--- config.mk ---
export PLATFORM = asap7
export DESIGN_NAME = regbank_write_arbiter
export DESIGN_NICKNAME = d
export VERILOG_FILES = /design/src/rtl/regbank_write_arbiter.sv
export SDC_FILE = /design/constraint.sdc
export NUM_CORES = 1
export LEC_CHECK = 0
export ABC_AREA = 1
export BUFFER_PORTS_ARGS = -buffer_cell BUFx2_ASAP7_75t_R
export CORE_UTILIZATION = 50
export CORNER = TC
export CTS_BUF_LIST = BUFx8_ASAP7_75t_R
export CTS_CLUSTER_DIAMETER = 40
export DETAILED_ROUTE_END_ITERATION = 10
export PLACE_DENSITY = 0.76
export SLEW_MARGIN = 20
export SYNTH_ARGS = -nofsm -noshare
export SYNTH_HDL_FRONTEND = slang
export SYNTH_SLANG_ARGS = --single-unit
export TNS_END_PERCENT = 20
--- constraint.sdc ---
# times in ps, capacitances in fF
create_clock -name clk -period 480 [get_ports clk]
set_clock_uncertainty 15 [all_clocks]
set_input_delay 24 -clock clk [delete_from_list [all_inputs] [get_ports clk]]
set_output_delay 24 -clock clk [all_outputs]
set_load 2 [all_outputs]
--- src/rtl/regbank_write_arbiter.sv ---
// Round-robin write arbiter for an enable-gated register bank, with an optional
// per-requester lock that holds the write path for a back-to-back burst.
module regbank_write_arbiter #(
  parameter int NREQ  = 4,
  parameter int AW    = 3,
  parameter int WIDTH = 8
) (
  input  logic                  clk,
  input  logic                  rst_n,
  input  logic [NREQ-1:0]       req,
  input  logic [NREQ-1:0]       lock,
  input  logic [NREQ*AW-1:0]    addr,
  input  logic [NREQ*WIDTH-1:0] wdata,
  output logic [NREQ-1:0]       gnt,
  output logic [(1<<AW)-1:0]    wr_en,
  output logic [WIDTH-1:0]      wr_data,
  output logic [2:0]            owner,
  output logic                  locked
);

  localparam int DEPTH = 1 << AW;
  localparam int PW    = (NREQ > 1) ? $clog2(NREQ) : 1;

  typedef enum logic {ARB = 1'b0, LOCKED = 1'b1} state_t;

  state_t           state_q, state_d;
  logic [PW-1:0]    ptr_q, ptr_d;
  logic [2:0]       owner_q, owner_d;
  logic             locked_q, locked_d;
  logic [DEPTH-1:0] wr_en_q, wr_en_d;
  logic [WIDTH-1:0] wr_data_q, wr_data_d;

  logic [AW-1:0]    addr_arr  [NREQ];
  logic [WIDTH-1:0] wdata_arr [NREQ];

  logic [NREQ-1:0]  gnt_c;
  logic [PW-1:0]    win_idx;
  logic [PW-1:0]    own_idx;
  logic             accept;

  generate
    for (genvar gi = 0; gi < NREQ; gi++) begin : g_unpack
      assign addr_arr[gi]  = addr[gi*AW +: AW];
      assign wdata_arr[gi] = wdata[gi*WIDTH +: WIDTH];
    end
  endgenerate

  assign own_idx = owner_q[PW-1:0];

  // Scan from ptr upward with wrap; the first requester found wins.
  always_comb begin : p_grant
    logic [PW:0] sum;
    logic        found;
    gnt_c   = '0;
    win_idx = '0;
    found   = 1'b0;
    sum     = '0;
    if (state_q == LOCKED) begin
      gnt_c[own_idx] = req[own_idx];
      win_idx        = own_idx;
    end else begin
      for (int k = 0; k < NREQ; k++) begin
        sum = {1'b0, ptr_q} + (PW+1)'(k);
        if (sum >= (PW+1)'(NREQ)) sum = sum - (PW+1)'(NREQ);
        if (!found && req[sum[PW-1:0]]) begin
          found              = 1'b1;
          win_idx            = sum[PW-1:0];
          gnt_c[sum[PW-1:0]] = 1'b1;
        end
      end
    end
    if (!rst_n) gnt_c = '0;
  end

  assign accept = |(req & gnt_c);

  always_comb begin : p_next
    state_d   = state_q;
    ptr_d     = ptr_q;
    owner_d   = owner_q;
    wr_en_d   = '0;
    wr_data_d = wr_data_q;
    if (accept) begin
      wr_en_d[addr_arr[win_idx]] = 1'b1;
      wr_data_d                  = wdata_arr[win_idx];
      owner_d                    = 3'(win_idx);
      // A burst that keeps its lock leaves the rotation pointer alone.
      if (state_q == ARB || !lock[win_idx])
        ptr_d = (win_idx == PW'(NREQ-1)) ? '0 : win_idx + PW'(1);
      state_d = lock[win_idx] ? LOCKED : ARB;
    end else if (state_q == LOCKED) begin
      state_d = ARB;
    end
    locked_d = (state_d == LOCKED);
  end

  always_ff @(posedge clk) begin
    if (!rst_n) begin
      state_q   <= ARB;
      ptr_q     <= '0;
      owner_q   <= '0;
      locked_q  <= 1'b0;
      wr_en_q   <= '0;
      wr_data_q <= '0;
    end else begin
      state_q   <= state_d;
      ptr_q     <= ptr_d;
      owner_q   <= owner_d;
      locked_q  <= locked_d;
      wr_en_q   <= wr_en_d;
      wr_data_q <= wr_data_d;
    end
  end

  assign gnt     = gnt_c;
  assign wr_en   = wr_en_q;
  assign wr_data = wr_data_q;
  assign owner   = owner_q;
  assign locked  = locked_q;

endmodule

==> results of run 1 <==
## state kept, by name, indices dropped and copies added, names as in the netlist
register	flops
locked	1
wr_en	8
ptr_q	2
owner	2
wr_data	8
## power breakdown
| part | switching (W) | total, W | leakage, nW | internal [W] |
|---|---|---|---|---|
| Sequential | 0.0000136 | 0.0000972 | 4.76 | 0.0000837 |
| Clock | 0.0000170 | 0.0000389 | 0.767 | 0.0000218 |
| Combinational | 0.000298 | 0.000486 | 28.9 | 0.000188 |
| Total | 0.000329 | 0.000622 | 34.4 | 0.000293 |
## logic make-up (layout without fill, tap and decap cells)
| kind of cell | count (synthesis) | after routing | share of synthesized area, % |
|---|---|---|---|
| DFF | 21 | 21 | 17.8 |
| other | 1 | 1 | 0.127 |
| xor gates and xnor gates | 3 | 3 | 1.40 |
| buffers and inverters | 63 | 147 | 11.5 |
| and+or+nand+nor | 142 | 142 | 40.1 |
| AOI/OAI and AO/OA | 86 | 86 | 29.2 |
## final timing paths
kind                     end  cells after the start
setup / recovery    ptr_q[0]                     14
hold / removal    wr_data[0]                      5
setup reg to reg    ptr_q[0]                     14
hold reg to reg   wr_data[3]                      2
## synthesized netlist by cell type, types with 2 or more instances
| master | instances | area [um2] |
|---|---|---|
| NOR2x2 | 8 | 1.17 |
| OAI22x1 | 8 | 1.17 |
| INVx1 | 42 | 1.84 |
| NAND2x1 | 31 | 2.71 |
| AO21x1 | 9 | 0.787 |
| BUFx6f | 5 | 0.729 |
| NAND3x1 | 3 | 0.481 |
| INVx2 | 4 | 0.233 |
| NOR3x1 | 9 | 1.44 |
| BUFx3 | 5 | 0.437 |
| AND3x1 | 6 | 0.525 |
| DFFHQNx1 | 21 | 6.12 |
| BUFx2 | 5 | 0.365 |
| AND2x2 | 11 | 0.962 |
| AOI21x1 | 17 | 1.98 |
| NOR2x1 | 73 | 6.39 |
| OAI21x1 | 41 | 4.78 |
| OA21x2 | 8 | 0.816 |
| XOR2x2 | 2 | 0.321 |
## cell type report
type                            count  area, um2
Fill cell                         404       24.4
Clock inverter                      1     0.0583
Sequential cell                    21       6.14
Clock buffer                        3      0.525
Tie cell                            1     0.0437
Timing Repair Buffer               96       7.49
Inverter                           47       2.16
Tap cell                           60       1.75
Multi-Input combinational cell    231       24.4
## what timing repair did
item / 4_1_cts / 5_1_grt
hold endpoints to repair: 0 / 0
endpoints found under the setup margin: 14 / 14
setup buffers: 0 / 7
pin swaps: 0 / 0
gates resized for setup: 2 / 0
## stage by stage
step | power [W] | area [um2] | setup WS [ps] | hold WS [ps]
floorplan | 0.000517 | 34.5 | 70.1 | 34.9
global placement | 0.000566 | 41.2 | -1.30 | 51.4
detailed placement | 0.000570 | 41.2 | -9.12 | 51.5
CTS | 0.000609 | 41.8 | 1.16 | 3.99
global route | 0.000649 | 42.5 | 1.99 | 5.54
finish | 0.000622 | 42.5 | 22.4 | 3.74
## tightest hold or removal path, delay by kind of cell
| family | cells | cell delay, ps |
|---|---|---|
| AO/OA/AOI/OAI | 1 | 8 |
| buffers and inverters | 1 | 15 |
| AND/OR/NAND/NOR | 3 | 30 |
## layout by cell type (no fill, tap or decap), drive strengths merged, types with 9 or more instances in the layout
cell	netlist	layout
AND2	11	11
AO21	9	9
AOI21	17	17
BUF	16	99
DFFHQN	21	21
INV	47	48
NAND2	32	32
NOR2	81	81
NOR3	9	9
OAI21	41	41
## per-layer routing
metal  GRT usage, %  up-vias  routed length, um
M1                -     1165                  -
M2             17.1     1399                245
M3             16.2      153                335
M4             2.69       45                 64
M5             3.70        0                 46
M6                0        0                  0
M7                0        -                  0
==> out/metrics.cfg, run 1 <==
[status]
status=completed

[detailed_routing]
wl_um=692
drt-vias-per-instance=6.00
vias=2762
detail_route.wl_per_cell_um=1.50
drtIter0Drc=54
drc=0
drtPass1Iterations=3
antenna_left=0

[floorplanning]
dieArea_um2=106
fp.dieH_um=10.3
rows=30
coreArea_um2=66.9
pin_count=78
start_util_pct=51.5
die_x_um=10.3

[clocking]
tritoncts=done
cts.sinks=21
clkLatencyLatePin_ps=45
cts_buffers=3
postCtsHoldBufs=0
clk_pin_slew_worst_paths_ps=16
root_buffer=BUFx8
htree_levels=1
cts_buffer_depth=2

[critical_path]
worstPathCellList=INVx4, NOR2x1, NOR2x1, NOR2x2, OAI21x1, NOR2x2, NOR2x1, OAI21x1, BUFx3, NAND2x1, AOI21x1, OAI21x1, NAND3x1, AOI21x1
worstSetupStartpointType=register
crit_slowest_cell=DFFHQNx2
endpoint_kind=register
path_class=reg -> reg
r2r_slack_ps=22
crit_start=ptr_q[0]
max_stage_delay_ps=72
cp.buffers_inverters=2
path_max_fanout=15
crit_required_ps=504
arrival_ps=482
r2r_start=ptr_q[0]
cp_top_family=simple AND/OR/NAND/NOR gates

[logic_synthesis]
synthArstFlopShare_pct=0
syn_area_um2=34.5
syn_area_per_cell_um2=0.109
synth_cells=316
synth_ff_type=DFFHQNx1
synthDistinctLibCells=27
syn_nets=370
yosys_warnings=1
ys_seq_area_share_pct=17.8
ys_ff_latch=21

[timing]
final-max-slew-violation-count=0
hold_viol=0
tns_ps=0
fin_crit_ps=458
max_slew_margin_pct=63.2
worst_slew_pin_slew_ps=118
setup-violations-final=0
rsz0062_at_grt=no
fmax_mhz=2190
fin_crit_sh_pct=95.3

[global_route]
grt_usage_pct=8.16
grt_pass1_wl_um=1150
grt_max_degree=19
globalRoute.totalOverflow=0
grt_pass1_vias=2672

[min_path]
hp-class=in -> reg
hp-start=wdata[0]

[place]
dp_hpwl_um=594
port_buffers=76
dp_cells=449
gp_congestion=0.523

[power_and_ir_drop]
p_leak_nw=34.4
vdd_drop_max_mv=4.18
powerDensity_nw_per_um2=14600

[layout]
nets=455
fin_cells=460
utilization_pct=63.6
layout-drive-gt1-share_pct=34.8
antenna_cells=0
area_growth_pct=23.3

[flow_run]
cap_violations=0

No activity file was read; power rests on OpenSTA's default activity.
==> run 2, diff against run 1 <==
Settings changed: CTS_BUF_LIST BUFx8_ASAP7_75t_R to BUFx16f_ASAP7_75t_R.
==> run 2 against run 1 <==
  * Count of clock-buffer cells in the layout is the same
  * Routed wire length down 0.72%
  * Cell count fell by 0.43%
  * Critical endpoint unchanged
==> out/metrics.cfg, run 2 (synthesis gave the netlist of run 1 again) <==
[clocking]
tritoncts=done
postCtsHoldBufs=0  ; unchanged
cts_buffer_depth=2  ; unchanged
root_buffer=BUFx16f
cts_buffers=3  ; unchanged
htree_levels=1  ; unchanged
clkLatencyLatePin_ps=37  ; -9 ps
cts.sinks=21  ; unchanged
clk_pin_slew_worst_paths_ps=10  ; -6 ps

[floorplanning]
fp.dieH_um=10.3  ; unchanged
dieArea_um2=106  ; unchanged
pin_count=78  ; unchanged
die_x_um=10.3  ; unchanged
rows=30  ; unchanged
coreArea_um2=66.9  ; unchanged
start_util_pct=51.5  ; unchanged

[critical_path]
r2r_slack_ps=22  ; about the same
arrival_ps=472  ; -9 ps
r2r_cells=14  ; unchanged
crit_start=ptr_q[0]
cp.depth=14  ; unchanged
worstSetupStartpointType=register
cp.buffers_inverters=2  ; unchanged
crit_end=ptr_q[0]
path_class=reg -> reg
crit_required_ps=494  ; -10 ps
crit_slowest_cell=DFFHQNx2
max_stage_delay_ps=74  ; +2 ps
cp_top_family=simple AND/OR/NAND/NOR gates
r2r_start=ptr_q[0]
r2r_end=ptr_q[0]
path_max_fanout=15  ; unchanged
worstPathCellList=INVx4, NOR2x1, NOR2x1, NOR2x2, OAI21x1, NOR2x2, NOR2x1, OAI21x1, BUFx4f, NAND2x1, AOI21x1, OAI21x1, NAND3x1, AOI21x1
endpoint_kind=register

[detailed_routing]
detail_route.wl_per_cell_um=1.50  ; -0.29%
wl_um=687  ; -0.72%
drtIter0Drc=67  ; +24%
antenna_left=0  ; unchanged
drc=0  ; unchanged
drt-vias-per-instance=5.91  ; -1.6%
vias=2705  ; -2.1%
drtPass1Iterations=3  ; unchanged

[global_route]
globalRoute.totalOverflow=0  ; unchanged
grt_pass1_vias=2671  ; -0.037%
grt_max_degree=19  ; unchanged
grt_usage_pct=8.17  ; +0.013 points
grt_pass1_wl_um=1150  ; +0.26%

[place]
dp_cells=449  ; unchanged
dp_hpwl_um=594  ; unchanged
port_buffers=76  ; unchanged
gp_congestion=0.523  ; unchanged

[timing]
setup-violations-final=0  ; unchanged
fin_crit_sh_pct=95.5  ; +0.18 points
fmax_mhz=2180  ; -0.19%
worst_slew_pin_slew_ps=117  ; -0.385 ps
max_slew_margin_pct=63.3  ; +0.12 points
hold_ws_ps=14.5  ; +10.8 ps
rsz0062_at_grt=no
tns_ps=0  ; unchanged
hold_viol=0  ; unchanged
fin_crit_ps=458  ; +0.869 ps
final-max-slew-violation-count=0  ; unchanged

[layout]
fin_cells=458  ; -0.43%
final_cell_mix=BUFx2, NOR2x1, INVx1
final_common_cell=BUFx2
layout-drive-gt1-share_pct=34.4  ; -0.33 points
area_growth_pct=24.0
antenna_cells=0  ; unchanged
nets=453  ; -0.44%

[power_and_ir_drop]
powerDensity_nw_per_um2=15000  ; +2.9%
vdd_drop_max_mv=4.19  ; +0.39%
finalPower_w=0.000643  ; +3.4%
p_leak_nw=34.8  ; +1.2%

[flow_run]
cap_violations=0  ; unchanged

[min_path]
hp-class=in -> reg
hp-start=wdata[5]

[status]
status=completed

run 2: cell types whose count changed in the layout (fill, tap and decap cells not counted), sizes merged:
| cell | before | now |
|---|---|---|
| BUF | 99 | 97 |
run 2: worst min path at each step:
stage                       to  slack [ps]  cells after the start
floorplan           wr_data[0]          35                      4
global placement    wr_data[7]          51                      2
detailed placement  wr_data[3]          51                      2
CTS                 wr_data[0]          14                      5
global route        wr_data[5]          15                      5
finish              wr_data[5]          14                      5
run 2: where the power goes:
group          total [W]  switching [W]  internal, W
Combinational   0.000481       0.000296     0.000185
Sequential     0.0000982      0.0000139    0.0000843
Clock          0.0000637      0.0000199    0.0000438
run 2: timing repair:
| action | CTS | global route |
|---|---|---|
| setup buffers | 0 | 5 |
| endpoints found under the setup margin | 14 | 14 |
| resized for setup | 2 | 1 |
run 2: worst min-delay path: cells and delay by family:
| kind | cells | cell delay (ps) |
|---|---|---|
| simple gates | 3 | 30 |
| buf+inv | 1 | 15 |
| compound gates | 1 | 8 |
run 2: cell type report:
type                    count  area [um2]
well taps                  60        1.75
fillers                   403        24.2
multi-input cells         231        24.4
repair buffers             94        7.29
clock inverters             1      0.0583
tie cells                   1      0.0437
inverters                  47        2.16
clock buffers               3       0.962
flip-flops and latches     21        6.14
run 2: per-layer routing:
| layer | GRT usage, % | vias to the layer above | wire, um |
|---|---|---|---|
| M1 | - | 1161 | - |
| M2 | 17.0 | 1352 | 244 |
| M3 | 16.4 | 148 | 330 |
| M4 | 2.69 | 44 | 68 |
| M5 | 3.58 | 0 | 45 |
| M6 | 0 | 0 | 0 |
| M7 | 0 | - | 0 |
run 2: stage by stage:
stage,area (um2),worst slack [ps],util (%)
5_1_grt,42.8,1.91,63.9
3_3_place_gp,41.2,-1.30,61.5
3_5_place_dp,41.2,-9.12,61.5
2_1_floorplan,34.5,70.1,-
4_1_cts,42.2,0.708,63.1
6_report,42.8,21.5,63.9
==> run 3, diff against run 2 <==
Settings changed: REMOVE_ABC_BUFFERS from default to 1.
==> run 3 against run 2 <==
  * Clock power down 2%
  * Combinational power down 0.8%
  * Worst hold slack better by 0.67 ps
  * Global-route usage up 0.076 points
  * Die area unchanged
  * Largest power group unchanged
  * Critical endpoint is now wr_en[4]
  * Setup slack worse by 4.7 ps
  * Utilization down 0.78 points
  * Non-clock buffer count down 5
==> out/metrics.cfg, run 3 (synthesis gave the netlist of run 1 again) <==
[layout]
area_growth_pct=22.5
final_common_cell=BUFx2
nets=448  ; -1.1%
layout-drive-gt1-share_pct=33.1  ; -1.3 points
fillers=410  ; +1.7%
final_cell_mix=BUFx2, NOR2x1, INVx1
fin_cells=453  ; -1.1%
stdcell_area_um2=42.2  ; -1.2%
antenna_cells=0  ; unchanged

[detailed_routing]
detail_route.wl_per_cell_um=1.50  ; about the same
drc=0  ; unchanged
drtIter0Drc=40  ; -40%
antenna_left=0  ; unchanged
drtPass1Iterations=3  ; unchanged
wl_um=679  ; -1.2%
vias=2696  ; -0.33%
drt-vias-per-instance=5.95  ; +0.77%

[clocking]
cts.sinks=21  ; unchanged
clkLatencyLatePin_ps=36  ; about the same
post-cts-setup-buffer-count=0  ; unchanged
tritoncts=done
root_buffer=BUFx16f
postCtsHoldBufs=0  ; unchanged
clk_pin_slew_worst_paths_ps=10  ; about the same
htree_levels=1  ; unchanged
cts_buffer_depth=2  ; unchanged
cts_buffers=3  ; unchanged

[critical_path]
crit_required_ps=487  ; -7 ps
cp_top_family=buffers and inverters
path_class=reg -> reg
worstPathCellList=BUFx3, XOR2x2, NOR2x1, OAI21x1, BUFx3, NOR2x2, AOI21x1, NAND2x1, AOI21x1, BUFx3, OA21x2, NOR2x2, INVx2, NAND2x1, NOR2x1
worstSetupStartpointType=register
arrival_ps=470  ; -2 ps
path_max_fanout=13  ; -2
cpMostUsedCell=BUFx3
endpoint_kind=register
crit_start=ptr_q[0]
crit_slowest_cell=DFFHQNx1
max_stage_delay_ps=61  ; -13 ps
cp.buffers_inverters=4  ; +2
r2r_start=ptr_q[0]

[floorplanning]
rows=30  ; unchanged
die_x_um=10.3  ; unchanged
coreArea_um2=66.9  ; unchanged
dieArea_um2=106  ; unchanged
fp.dieH_um=10.3  ; unchanged
start_util_pct=51.5  ; unchanged
pin_count=78  ; unchanged

[global_route]
grt_usage_pct=8.25  ; +0.076 points
grt_max_degree=19  ; unchanged
grt_pass1_vias=2755  ; +3.1%
grt_pass1_wl_um=1180  ; +2.0%
globalRoute.totalOverflow=0  ; unchanged

[timing]
final-max-slew-violation-count=0  ; unchanged
worst_slew_pin_slew_ps=117  ; -0.714 ps
max_slew_margin_pct=63.5  ; +0.22 points
rsz0062_at_grt=no
setup_ws_ps=16.8  ; -4.71 ps
tns_ps=0  ; unchanged
fin_crit_ps=463  ; +4.71 ps
hold_viol=0  ; unchanged
fin_crit_sh_pct=96.5  ; +0.98 points
setup-violations-final=0  ; unchanged
fmax_mhz=2160  ; -1.0%

[power_and_ir_drop]
powerDensity_nw_per_um2=15100  ; +0.21%
finalPower_w=0.000636  ; -1.0%
vdd_drop_max_mv=4.26  ; +1.6%
p_leak_nw=33.9  ; -2.7%

[flow_run]
cap_violations=0  ; unchanged

[place]
dp_cells=449  ; unchanged
dp_slack_ps=11.8  ; +20.9 ps
placed_cell_area_um2=41.2  ; unchanged
gp_congestion=0.552  ; +5.5%
dp_hpwl_um=596  ; +0.37%
port_buffers=76  ; unchanged

[min_path]
hp-class=in -> reg
hp-start=wdata[7]

[status]
status=completed

-- run 3: cell types whose count changed in the layout (fill, tap and decap cells not counted), sizes merged --
| cell | previous run | this run |
|---|---|---|
| BUF | 97 | 92 |
-- run 3: path summary, 6_finish.rpt --
path                                   end  slack, ps  cells past startpoint
worst min register to register  wr_data[5]         52                      2
worst max-delay path              wr_en[4]         17                     15
worst max register to register    wr_en[4]         17                     15
worst min-delay path            wr_data[7]         15                      5
-- run 3: stage by stage --
stage / util, % / hold slack, ps
after floorplan: - / 31.8
after global placement: 61.5 / 51.3
after detailed placement: 61.5 / 51.3
after CTS: 63.0 / 14.5
after global routing: 63.1 / 16.1
final: 63.1 / 15.2
-- run 3: routing by layer --
layer | wire length (um) | GRT usage, % | up-vias
M7 | 0 | 0 | -
M6 | 0 | 0 | 0
M5 | 48 | 3.31 | 0
M4 | 48 | 2.47 | 50
M3 | 339 | 17.6 | 129
M2 | 243 | 16.4 | 1366
M1 | - | - | 1151
-- run 3: report_power, final --
group	switching [W]	internal, W
combinational	0.000297	0.000180
sequential	0.0000126	0.0000841
clock	0.0000188	0.0000437
total	0.000329	0.000308
-- run 3: worst register-to-register path, stage delays in order, from the launching register on --
cell	delay (ps)
DFFHQNx1	61
BUFx3	42
XOR2x2	56
NOR2x1	19
OAI21x1	32
BUFx3	41
NOR2x2	18
AOI21x1	17
NAND2x1	11
AOI21x1	18
BUFx3	34
OA21x2	29
NOR2x2	16
INVx2	12
NAND2x1	15
NOR2x1	13
-- run 3: what timing repair did --
item	4_1_cts	5_1_grt
endpoints found under the setup margin	0	2
hold endpoints to repair	0	0
resized for setup	0	3
-- run 3: cell type report --
cell class / count / area (um2) / area share, %
inverter: 47 / 2.16 / 5.11
clock inverter: 1 / 0.0437 / 0.104
clock buffer: 3 / 0.962 / 2.28
timing repair buffer: 89 / 6.79 / 16.1
tap: 60 / 1.75 / 4.14
sequential: 21 / 6.12 / 14.5
tie: 1 / 0.0437 / 0.104
multi-input combinational: 231 / 24.4 / 57.7
